===== config.mk =====
export PLATFORM = asap7
export DESIGN_NAME = seq_lock_controller
export DESIGN_NICKNAME = d
export VERILOG_FILES = /design/src/rtl/lock_pkg.sv /design/src/rtl/lock_timer.sv /design/src/rtl/seq_lock_controller.sv
export SDC_FILE = /design/constraint.sdc
export NUM_CORES = 1
export LEC_CHECK = 0
export BUFFER_PORTS_ARGS = -buffer_cell BUFx2_ASAP7_75t_R
export CAP_MARGIN = 10
export CORE_MARGIN = 1
export CORE_UTILIZATION = 45
export CORNER = WC
export CTS_BUF_LIST = BUFx8_ASAP7_75t_R
export CTS_CLUSTER_SIZE = 12
export DETAILED_ROUTE_END_ITERATION = 8
export GPL_TIMING_DRIVEN = 0
export PLACE_DENSITY = 0.71
export SLEW_MARGIN = 20
export SYNTH_ARGS = -nofsm -noshare
export SYNTH_HDL_FRONTEND = slang
export SYNTH_SLANG_ARGS = --single-unit
export TNS_END_PERCENT = 5

===== constraint.sdc =====
# times in ps, capacitances in fF
create_clock -name clk -period 527 [get_ports clk]
set_clock_uncertainty 10 [all_clocks]
set_input_delay 26.35 -clock clk [delete_from_list [all_inputs] [get_ports clk]]
set_output_delay 26.35 -clock clk [all_outputs]
set_load 3 [all_outputs]

===== src/rtl/lock_pkg.sv =====
// Shared state encodings and width helpers for the combination-lock sequencer.
package lock_pkg;

  typedef enum logic [1:0] {
    S_IDLE    = 2'd0,
    S_ENTRY   = 2'd1,
    S_OPEN    = 2'd2,
    S_LOCKOUT = 2'd3
  } state_t;

  // Bits needed to hold values 0..max_val inclusive.
  function automatic int cnt_w(input int max_val);
    return (max_val < 1) ? 1 : $clog2(max_val + 1);
  endfunction

  function automatic int max3(input int a, input int b, input int c);
    int m;
    m = (a > b) ? a : b;
    return (m > c) ? m : c;
  endfunction

endpackage


===== src/rtl/lock_timer.sv =====
// Loadable down-counter shared by the entry-timeout, open and lockout windows.
// done marks the last counted cycle of a window (count==1); load has priority over en.
module lock_timer #(
  parameter int W = 6
) (
  input  logic         clk,
  input  logic         reset,
  input  logic         load,
  input  logic [W-1:0] load_val,
  input  logic         en,
  output logic         done
);

  logic [W-1:0] count;

  always_ff @(posedge clk or negedge reset) begin
    if (!reset) begin
      count <= '0;
    end else if (load) begin
      count <= load_val;
    end else if (en && (count != '0)) begin
      count <= count - W'(1);
    end
  end

  assign done = (count == W'(1));

endmodule


===== src/rtl/seq_lock_controller.sv =====
// Combination-lock sequencer: whole-attempt compare, timed unlock, fail count and lockout.
// Outputs change one edge after the deciding symbol; no input-to-output comb path.
module seq_lock_controller
  import lock_pkg::*;
#(
  parameter int                 PAT_LEN  = 4,
  parameter logic [PAT_LEN-1:0] PATTERN  = 4'b1101,
  parameter int                 MAX_FAIL = 3,
  parameter int                 OPEN_CYC = 8,
  parameter int                 LOCK_CYC = 16,
  parameter int                 TIMEOUT  = 32
) (
  input  logic                         clk,
  input  logic                         reset,
  input  logic                         sym_valid,
  input  logic                         sym_bit,
  input  logic                         clear,
  output logic                         unlock,
  output logic                         locked_out,
  output logic                         fail_pulse,
  output logic [cnt_w(MAX_FAIL)-1:0]   fail_count,
  output logic [1:0]                   state_o
);

  localparam int FC_W  = cnt_w(MAX_FAIL);
  localparam int TMR_W = cnt_w(max3(OPEN_CYC, LOCK_CYC, TIMEOUT));
  localparam int IDX_W = $clog2(PAT_LEN);

  state_t            state, state_n;
  logic [IDX_W-1:0]  idx, idx_n;
  logic              mismatch, mismatch_n;
  logic [FC_W-1:0]   fc_n, fc_inc;
  logic              fp_n;
  logic              t_load, t_en, t_done;
  logic [TMR_W-1:0]  t_val;
  logic [PAT_LEN-1:0] pat_rev;
  logic              cur_mis;

  // pat_rev[i] is the symbol expected at position i of an attempt.
  for (genvar g = 0; g < PAT_LEN; g++) begin : g_rev
    assign pat_rev[g] = PATTERN[PAT_LEN-1-g];
  end

  lock_timer #(.W(TMR_W)) u_timer (
    .clk      (clk),
    .reset    (reset),
    .load     (t_load),
    .load_val (t_val),
    .en       (t_en),
    .done     (t_done)
  );

  always_ff @(posedge clk or negedge reset) begin
    if (!reset) begin
      state      <= S_IDLE;
      idx        <= '0;
      mismatch   <= 1'b0;
      fail_count <= '0;
      fail_pulse <= 1'b0;
    end else begin
      state      <= state_n;
      idx        <= idx_n;
      mismatch   <= mismatch_n;
      fail_count <= fc_n;
      fail_pulse <= fp_n;
    end
  end

  always_comb begin
    state_n    = state;
    idx_n      = idx;
    mismatch_n = mismatch;
    fc_n       = fail_count;
    fp_n       = 1'b0;
    t_load     = 1'b0;
    t_val      = '0;
    t_en       = 1'b0;
    cur_mis    = mismatch | (sym_bit != pat_rev[idx]);
    fc_inc     = (fail_count == FC_W'(MAX_FAIL)) ? fail_count : fail_count + FC_W'(1);

    unique case (state)
      S_IDLE: begin
        if (sym_valid) begin
          state_n    = S_ENTRY;
          idx_n      = IDX_W'(1);
          mismatch_n = (sym_bit != pat_rev[0]);
          t_load     = 1'b1;
          t_val      = TMR_W'(TIMEOUT);
        end
      end
      S_ENTRY: begin
        if (clear) begin
          state_n    = S_IDLE;
          idx_n      = '0;
          mismatch_n = 1'b0;
        end else if (sym_valid) begin
          t_load = 1'b1;
          t_val  = TMR_W'(TIMEOUT);
          if (idx == IDX_W'(PAT_LEN-1)) begin
            idx_n      = '0;
            mismatch_n = 1'b0;
            if (!cur_mis) begin
              state_n = S_OPEN;
              t_val   = TMR_W'(OPEN_CYC);
              fc_n    = '0;
            end else begin
              fp_n = 1'b1;
              fc_n = fc_inc;
              if (fc_inc == FC_W'(MAX_FAIL)) begin
                state_n = S_LOCKOUT;
                t_val   = TMR_W'(LOCK_CYC);
              end else begin
                state_n = S_IDLE;
              end
            end
          end else begin
            idx_n      = idx + IDX_W'(1);
            mismatch_n = cur_mis;
          end
        end else begin
          t_en = 1'b1;
          if (t_done) begin
            state_n    = S_IDLE;
            idx_n      = '0;
            mismatch_n = 1'b0;
          end
        end
      end
      S_OPEN: begin
        t_en = 1'b1;
        if (clear || t_done) begin
          state_n    = S_IDLE;
          idx_n      = '0;
          mismatch_n = 1'b0;
        end
      end
      S_LOCKOUT: begin
        t_en = 1'b1;
        if (t_done) begin
          state_n = S_IDLE;
          fc_n    = '0;
        end
      end
      default: state_n = S_IDLE;
    endcase
  end

  assign unlock     = (state == S_OPEN);
  assign locked_out = (state == S_LOCKOUT);
  assign state_o    = state;

endmodule

==> results of run 1 <==
-- area by class of cell --
cell class | count | area share [%]
inverter | 14 | 3.37
sequential | 14 | 29.2
multi-input combinational | 78 | 46.6
timing repair buffer | 13 | 5.22
tie | 14 | 3.37
buffer | 4 | 2.57
clock buffer | 3 | 2.89
tap | 42 | 6.75
-- flip-flops by register name (all words and copies together) (netlist names) --
register	count
u_timer.count	6
fail_count	2
idx	2
state_o	2
fail_pulse	1
mismatch	1
-- routing by layer --
| metal | track usage [%] | share of wire, % | up-vias |
|---|---|---|---|
| M3 | 11.7 | 50 | 55 |
| M5 | 1.32 | 2.4 | 0 |
| M4 | 2.05 | 7.5 | 9 |
| M1 | - | - | 441 |
| M6 | 0 | 0 | 0 |
| M2 | 13.1 | 39 | 615 |
| M7 | 0 | 0 | - |
-- worst max path at each step --
stage	start	to	slack (ps)	depth (start not counted)
floorplan	state_o[0]	fail_count[0]	131	6
global placement	state_o[0]	fail_count[0]	116	6
detailed placement	state_o[0]	fail_count[0]	115	6
CTS	state_o[0]	fail_count[0]	110	6
global route	state_o[0]	fail_count[0]	100	6
finish	state_o[0]	fail_count[0]	110	6
-- worst min-delay path: cells and delay by family --
family | cells | cell delay, ps
buffers and inverters | 1 | 22
AOI/OAI and AO/OA | 2 | 50
-- timing repair --
| item | in CTS | in global routing |
|---|---|---|
| resized for setup | 0 | 0 |
| hold endpoints to repair | 14 | 0 |
| hold buffers | 2 | 0 |
-- cells in the final DEF, fill, tap and decap left out, drive strengths merged, types with 2 or more instances in the layout --
cell type / Yosys / layout
OA211: 2 / 2
OR2: 2 / 2
AOI211: 2 / 2
OR4: 4 / 4
TIEHI: 1 / 14
BUF: 4 / 20
AND5: 2 / 2
XNOR2: 2 / 2
AND4: 5 / 5
OAI22: 2 / 2
NAND2: 6 / 6
AND2: 11 / 11
AOI21: 5 / 5
AOI22: 2 / 2
OR3: 6 / 6
INV: 14 / 14
AO21: 6 / 6
AND3: 5 / 5
AO32: 2 / 2
OA21: 3 / 3
NOR2: 4 / 4
DFFASRHQN: 14 / 14
-- cell families (layout without fill, tap and decap cells) --
family | after synthesis | after routing | synth area share (%)
AND/OR/NAND/NOR | 47 | 47 | 30.0
AO/OA/AOI/OAI | 28 | 28 | 23.6
buffers and inverters | 18 | 34 | 7.25
flip-flops | 14 | 14 | 35.7
XOR/XNOR | 3 | 3 | 3.23
other | 1 | 14 | 0.294
-- through the flow --
step                std cells  hold slack (ps)
detailed placement        177             34.3
floorplan                 124            -11.9
global placement          177             33.8
global route              182             8.62
finish                    182             5.86
CTS                       182             6.01
-- power by group through the flow --
stage | sequential, µW | combinational, µW | clock (µW)
finish | 42.1 | 90.9 | 23.2
global route | 42.9 | 95.5 | 23.9
CTS | 42.1 | 91.3 | 23.3
detailed placement | 42.6 | 90.5 | 0
global placement | 42.3 | 89.5 | 0
floorplan | 41.3 | 81.0 | 0
==> metrics.yaml, run 1 <==
setup_path:
  crit_arrival_ps: 438
  critPathMaxFanout: 10
  r2r-end: "fail_count[0]"
  rrSetupSlack_ps: 110
  critPathTopFamily: "simple AND/OR/NAND/NOR gates"
  start_kind: "flip-flop"
  path_class: "flip-flop to flip-flop"
  worstPathCellList: "BUFx3 -> OR3x1 -> OR4x1 -> NAND2x1 -> AO32x1 -> BUFx3"
  rr_worst_depth: 6
  cp.required_ps: 549
  crit_slowest_cell: "DFFASRHQNx1"
  cp-end-kind: "flip-flop"
  critical_path_buf_inv_count: 2
  cpMostUsedCell: "BUFx3"
  slowest_delay_ps: 93
  r2r_start: "state_o[0]"
pwr:
  combPwrFrac_pct: 58.2
  pwr-share-seq_pct: 26.9
  switching_share_pct: 40.0
  p_leak_uw: 0.177
  p_per_area_nw_per_um2: 8600
  internal_power_uw: 93.5
  pwr-share-clk_pct: 14.8
  peakVddDrop_mv: 4.13
  finalPower_uw: 156
  switching_power_uw: 62.5
cells_and_area:
  n_fill_cell: 178
  area_growth_pct: 21.9
  multiInputGateArea_um2: 8.46
  finalNetCount: 147
  drive_above_1_share_pct: 31.4
  antenna_cells: 0
  layout.area.seq_um2: 5.31
  final_util_pct: 55.9
  fin_area_um2: 18.2
timing:
  period_share_pct: 79.0
  hold_violations: 0
  drv_slew: 0
  max_freq_mhz: 2400
  tns_ps: 0
  worstMarginPinSlew_ps: 94.3
  layout_setup_ws_ps: 110
  finalSetupViolations: 0
  max_slew_margin_pct: 70.5
  period_needed_ps: 417
  rsz0062_at_grt: "no"
grt:
  grt_usage_pct: 5.79
  grt_max_degree: 15
  overflow: 0
  grt_pass1_wl_um: 446
  first_global_vias: 1070
clock_tree:
  htreeDepth: 1
  clockBufferDepth: 2
  cts_tree: "done"
  clkTransAtPathRegs_ps: 19
  tritoncts.num_buffers: 3
  clk-insertion-delay-late_ps: 61
  postCtsSetupBuffers: 0
  root_buffer: "BUFx8"
  clock_sink_count: 14
route:
  detail_route.vias_per_cell: 6.15
  drt-m2-wl_um: 100
  routed_wl_um: 254
  via_count: 1120
  m3WireLength_um: 127
  ant_nets: 0
  drt_first_pass_iters: 4
  wl_m4_um: 19
  drc: 0
  wire_per_inst_um: 1.40
  drtIter0Drc: 13
yosys:
  ys_warn_count: 1
  yosys-top-cells-count: "DFFASRHQNx1, INVx1, AND2x2"
  syn_area_per_cell_um2: 0.134
  yosys.area.top_type: "DFFASRHQNx1"
  yosys_register_bits: 14
  synth_cells: 111
  synth_top_area_share_pct: 35.7
  syn_area_um2: 14.9
  synthTopCellsByArea: "DFFASRHQNx1, AND2x2, INVx1, AOI21x1, AO21x1"
  async_flop_share_pct: 100
  synth_cell_types: 31
  synth_ff_type: "DFFASRHQNx1"
  ys_seq_area_share_pct: 35.7
placement:
  portBuffers: 11
  placed_area_um2: 17.5
  place_congestion: 0.472
  place_ws_ps: 115
  hpwl_um: 199
floorplanning:
  io_pins: 12
  die_w_um: 7.75
  initial_core_util_pct: 45.9
  floorplan.rows: 21
  die_h_um: 7.75
  core-area_um2: 32.5
  die_area_um2: 60.1
hold_path:
  whs_endpoint: "mismatch"
  holdCritStartpoint: "sym_bit"
  whs_path_depth: 3
  holdCritPathClass: "input port to flip-flop"
run_status:
  status: "finished, final reports clean"
job:
  drv_cap: 0
Power figures use the tool's default switching activity.
==> run 2: changes to the inputs <==
==> constraint.sdc (replaced) <==
# times in ps, capacitances in fF
create_clock -name clk -period 420 [get_ports clk]
set_clock_uncertainty 10 [all_clocks]
set_input_delay 21 -clock clk [delete_from_list [all_inputs] [get_ports clk]]
set_output_delay 21 -clock clk [all_outputs]
set_load 3 [all_outputs]
==> metrics.yaml, run 2 (synthesis results as in run 1) <==
job:
  drv_cap: 0  # unchanged
route:
  wire_per_inst_um: 1.38  # was 1.40 µm
  drtIter0Drc: 22  # was 13
  via_count: 1123  # was 1120
  ant_nets: 0  # unchanged
  drt_first_pass_iters: 3  # was 4
  drc: 0  # unchanged
  detail_route.vias_per_cell: 6.10  # was 6.15
  routed_wl_um: 253  # was 254 µm
setup_path:
  crit_arrival_ps: 431  # was 438 ps
  start_kind: "flip-flop"  # unchanged
  path_class: "flip-flop to flip-flop"  # unchanged
  worstPathCellList: "BUFx4f -> OR3x1 -> OR4x1 -> NAND2x1 -> AO32x1 -> BUFx3"  # was BUFx3 -> OR3x1 -> OR4x1 -> NAND2x1 -> AO32x1 -> BUFx3
  critPathMaxFanout: 10  # unchanged
  crit_slowest_cell: "DFFASRHQNx1"  # unchanged
  cp.required_ps: 441  # was 549 ps
  slowest_delay_ps: 96  # was 93 ps
  cp-end-kind: "flip-flop"  # unchanged
grt:
  overflow: 0  # unchanged
  grt_pass1_wl_um: 446  # unchanged
  grt_max_degree: 15  # unchanged
  grt_usage_pct: 5.79  # unchanged
  first_global_vias: 1070  # unchanged
floorplanning:
  die_area_um2: 60.1  # unchanged
  die_w_um: 7.75  # unchanged
  io_pins: 12  # unchanged
  floorplan.rows: 21  # unchanged
  initial_core_util_pct: 45.9  # unchanged
  die_h_um: 7.75  # unchanged
  core-area_um2: 32.5  # unchanged
cells_and_area:
  antenna_cells: 0  # unchanged
  area_growth_pct: 23.1  # was 21.9%
  top_register: "u_timer.count"  # unchanged
  final_util_pct: 56.5  # was 55.9%
  finalNetCount: 149  # was 147
  drive_above_1_share_pct: 32.4  # was 31.4%
  layout_common_cells: "BUFx2, INVx1, DFFASRHQNx1, TIEHIx1, AND2x2"  # was INVx1, DFFASRHQNx1, TIEHIx1
  n_fill_cell: 176  # was 178
  final_common_cell: "BUFx2"
  largest_register_ffs: 6  # unchanged
timing:
  period_share_pct: 97.6  # was 79.0%
  max_slew_margin_pct: 70.6  # was 70.5%
  drv_slew: 0  # unchanged
  worstMarginPinSlew_ps: 93.9  # was 94.3 ps
  max_freq_mhz: 2440  # was 2400 MHz
  finalSetupViolations: 0  # unchanged
  period_needed_ps: 410  # was 417 ps
  hold_violations: 0  # unchanged
pwr:
  peakVddDrop_mv: 5.21  # was 4.13 mV
  p_leak_uw: 0.180  # was 0.177 µW
  finalPower_uw: 198  # was 156 µW
  p_per_area_nw_per_um2: 10800  # was 8600 nW/µm²
hold_path:
  holdCritPathClass: "input port to flip-flop"  # unchanged
clock_tree:
  htreeDepth: 1  # unchanged
  cts_tree: "done"  # unchanged
  clkTransAtPathRegs_ps: 19  # about the same
  clock_sink_count: 14  # unchanged
  clockBufferDepth: 2  # unchanged
  tritoncts.num_buffers: 3  # unchanged
  root_buffer: "BUFx8"  # unchanged
  clk-insertion-delay-late_ps: 61  # about the same
run_status:
  status: "finished, final reports clean"  # unchanged
placement:
  place_congestion: 0.472  # unchanged
  portBuffers: 11  # unchanged
  hpwl_um: 199  # unchanged
[run 2: cell types whose count changed in the layout (fill, tap and decap cells not counted), sizes merged]
cell | previous run | this run
BUF | 20 | 22
[run 2: power breakdown]
part	leakage (µW)	total, µW	internal [µW]	switching, µW
registers	0.0321	53.0	42.6	10.4
clock network	0.00990	29.0	19.0	10.0
logic	0.138	116	57.5	58.7
total	0.180	198	119	79.1
[run 2: cell type report]
cell class	count	area, µm²	area share, %
clock buffers	3	0.525	2.86
flip-flops and latches	14	5.31	29.0
well taps	42	1.22	6.68
plain buffers	4	0.496	2.70
inverters	14	0.612	3.34
tie cells	14	0.612	3.34
multi-input cells	78	8.46	46.1
repair buffers	15	1.09	5.97
[run 2: worst max-delay path, delay by kind of cell, from the launching register on]
kind | cells | cell delay, ps
DFF | 1 | 96
and+or+nand+nor | 3 | 162
buffers and inverters | 2 | 73
AOI/OAI and AO/OA | 1 | 38
[run 2: routing by layer]
layer	global-route usage, %	wire length (µm)	vias to the layer above
M2	13.1	103	622
M3	11.7	127	47
M5	1.32	6	0
M4	2.05	16	9
M6	0	0	0
M7	0	0	-
M1	-	-	445
[run 2: what timing repair did]
item,4_1_cts,5_1_grt
setup endpoints to repair,0,1
endpoints found under the hold margin,14,0
hold buffers,2,0
gates resized for setup,0,1
setup buffers,0,2
[run 2: worst paths after layout]
path / start / to / slack, ps / cells past startpoint
max: state_o[0] / fail_count[0] / 10 / 6
min: sym_bit / mismatch / 0.8 / 3
max reg2reg: state_o[0] / fail_count[0] / 10 / 6
min reg2reg: mismatch / mismatch / 78 / 1
max in group asynchronous: reset / idx[1] / 373 / 3
min in group asynchronous: reset / u_timer.count[5] / 2 / 3
[run 2: metrics by stage]
| step | cell area, µm² | TNS [ps] | std cells | worst slack (ps) | hold slack (ps) |
|---|---|---|---|---|---|
| finish | 18.3 | 0 | 184 | 10.1 | 0.764 |
| detailed placement | 17.5 | 0 | 177 | 8.34 | 28.9 |
| floorplan | 15.5 | 0 | 124 | 24.5 | -17.2 |
| global route | 18.3 | -0.360 | 184 | -0.360 | 3.27 |
| global placement | 17.5 | 0 | 177 | 9.29 | 28.5 |
| CTS | 18.2 | 0 | 182 | 3.41 | 0.658 |
==> run 3: changes to the inputs <==
--- a/config.mk
+++ b/config.mk
@@ -10,7 +10,6 @@
 export CORE_MARGIN = 1
 export CORE_UTILIZATION = 45
 export CORNER = WC
-export CTS_BUF_LIST = BUFx8_ASAP7_75t_R
 export CTS_CLUSTER_SIZE = 12
 export DETAILED_ROUTE_END_ITERATION = 8
 export GPL_TIMING_DRIVEN = 0
==> metrics.yaml, run 3 (synthesis results as in run 1) <==
run_status:
  status: "finished, final reports clean"  # unchanged
cells_and_area:
  drive_above_1_share_pct: 32.9  # was 32.4%
  largest_register_ffs: 6  # unchanged
  antenna_cells: 0  # unchanged
  finalNetCount: 150  # was 149
  final_common_cell: "BUFx2"  # unchanged
  layout.area.seq_um2: 5.31  # unchanged
  n_fill_cell: 179  # was 176
  layout_common_cells: "BUFx2, INVx1, DFFASRHQNx1, TIEHIx1, AND2x2"  # unchanged
  multiInputGateArea_um2: 8.46  # unchanged
  top_register: "u_timer.count"  # unchanged
  area_growth_pct: 21.7  # was 23.1%
  fin_cells: 185  # was 184
route:
  drc: 0  # unchanged
  wire_per_inst_um: 1.37  # was 1.38 µm
  detail_route.vias_per_cell: 6.12  # was 6.10
  drt_first_pass_iters: 3  # unchanged
  ant_nets: 0  # unchanged
  drtIter0Drc: 14  # was 22
  routed_wl_um: 254  # was 253 µm
  via_count: 1133  # was 1123
floorplanning:
  die_h_um: 7.75  # unchanged
  floorplan.rows: 21  # unchanged
  die_w_um: 7.75  # unchanged
  core-area_um2: 32.5  # unchanged
  io_pins: 12  # unchanged
  die_area_um2: 60.1  # unchanged
  initial_core_util_pct: 45.9  # unchanged
setup_path:
  r2r_start: "state_o[0]"  # unchanged
  rr_worst_depth: 6  # unchanged
  r2r-end: "fail_count[0]"  # unchanged
  critPathMaxFanout: 10  # unchanged
  rrSetupSlack_ps: 9  # was 10 ps
  crit_arrival_ps: 434  # was 431 ps
  cp.required_ps: 443  # was 441 ps
  cp-end-kind: "flip-flop"  # unchanged
  start_kind: "flip-flop"  # unchanged
  path_class: "flip-flop to flip-flop"  # unchanged
job:
  drv_cap: 0  # unchanged
hold_path:
  whs_path_depth: 3  # unchanged
  holdCritPathClass: "input port to flip-flop"  # unchanged
  whs_endpoint: "state_o[1]"  # was mismatch
  holdCritStartpoint: "clear"  # was sym_bit
clock_tree:
  clock_sink_count: 14  # unchanged
  root_buffer: "BUFx2"  # was BUFx8
  clockBufferDepth: 2  # unchanged
  cts_tree: "done"  # unchanged
  clk-insertion-delay-late_ps: 62  # was 61 ps
  clkTransAtPathRegs_ps: 39  # was 19 ps
  htreeDepth: 1  # unchanged
  tritoncts.num_buffers: 3  # unchanged
pwr:
  peakVddDrop_mv: 4.56  # was 5.21 mV
  p_per_area_nw_per_um2: 10200  # was 10800 nW/µm²
  p_leak_uw: 0.174  # was 0.180 µW
grt:
  overflow: 0  # unchanged
  grt_pass1_wl_um: 447  # was 446 µm
  grt_usage_pct: 5.85  # was 5.79%
  first_global_vias: 1073  # was 1070
  grt_max_degree: 15  # unchanged
timing:
  drv_slew: 0  # unchanged
  rsz0062_at_grt: "no"
  max_slew_margin_pct: 70.2  # was 70.6%
  max_freq_mhz: 2430  # was 2440 MHz
  finalSetupViolations: 0  # unchanged
  worstMarginPinSlew_ps: 95.3  # was 93.9 ps
  period_needed_ps: 411  # was 410 ps
  tns_ps: 0  # unchanged
  hold_violations: 0  # unchanged
  period_share_pct: 97.8  # was 97.6%
placement:
  hpwl_um: 199  # unchanged
  place_congestion: 0.472  # unchanged
  dp_cells: 177  # unchanged
  portBuffers: 11  # unchanged
run 3: changes by cell type in the layout (fill, tap and decap cells not counted):
cell and change:
BUFx6f +1, BUFx2 +4, BUFx8 -3, BUFx4f -1
run 3: critical path: stages, from the launching register on:
cell and delay, ps:
DFFASRHQNx1 105, BUFx6f 43, OR3x1 60, OR4x1 75, NAND2x1 23, AO32x1 38, BUFx3 25
run 3: layout make-up:
type,instances,share of cell area (%)
tie cells,14,3.38
flip-flops and latches,14,29.3
inverters,14,3.38
multi-input cells,78,46.7
plain buffers,4,2.90
well taps,42,6.76
repair buffers,16,6.44
clock buffers,3,1.21
run 3: worst max-delay path by stage:
| stage | startpoint | end | slack [ps] |
|---|---|---|---|
| floorplan | state_o[0] | fail_count[0] | 24 |
| global placement | state_o[0] | fail_count[0] | 9 |
| detailed placement | state_o[0] | fail_count[0] | 8 |
| CTS | state_o[0] | fail_count[0] | 4 |
| finish | state_o[0] | fail_count[0] | 9 |
| global route | state_o[1] | fail_count[0] | 0.007 |
run 3: per-layer routing:
| metal | routed length [µm] | GRT usage, % | up-vias |
|---|---|---|---|
| M1 | - | - | 447 |
| M2 | 98 | 13.0 | 632 |
| M3 | 128 | 11.8 | 44 |
| M4 | 19 | 2.05 | 10 |
| M5 | 8 | 1.76 | 0 |
| M6 | 0 | 0 | 0 |
| M7 | 0 | 0 | - |
run 3: per-stage QoR:
stage	setup slack, ps	hold slack [ps]	area (µm²)	power, µW	util, %
floorplan	24.5	-17.2	15.5	153	-
global placement	9.29	28.5	17.5	165	53.9
detailed placement	8.34	28.9	17.5	167	53.9
CTS	4.07	7.10	18.1	184	55.6
global route	0.00719	9.85	18.1	192	55.8
finish	9.20	10.1	18.1	185	55.8
run 3: where the power goes:
part           internal, µW  switching [µW]  leakage [µW]  total, µW
Sequential             42.3            10.5        0.0321       52.8
Clock                  5.75            9.30       0.00283       15.0
Combinational          58.1            58.5         0.139        117
run 3: timing repair:
item,in CTS,in global routing
endpoints found under the hold margin,15,0
setup buffers,0,1
cloned,0,0
resized for setup,1,0
endpoints found under the setup margin,1,1
pin swaps,0,1
hold buffers,4,0
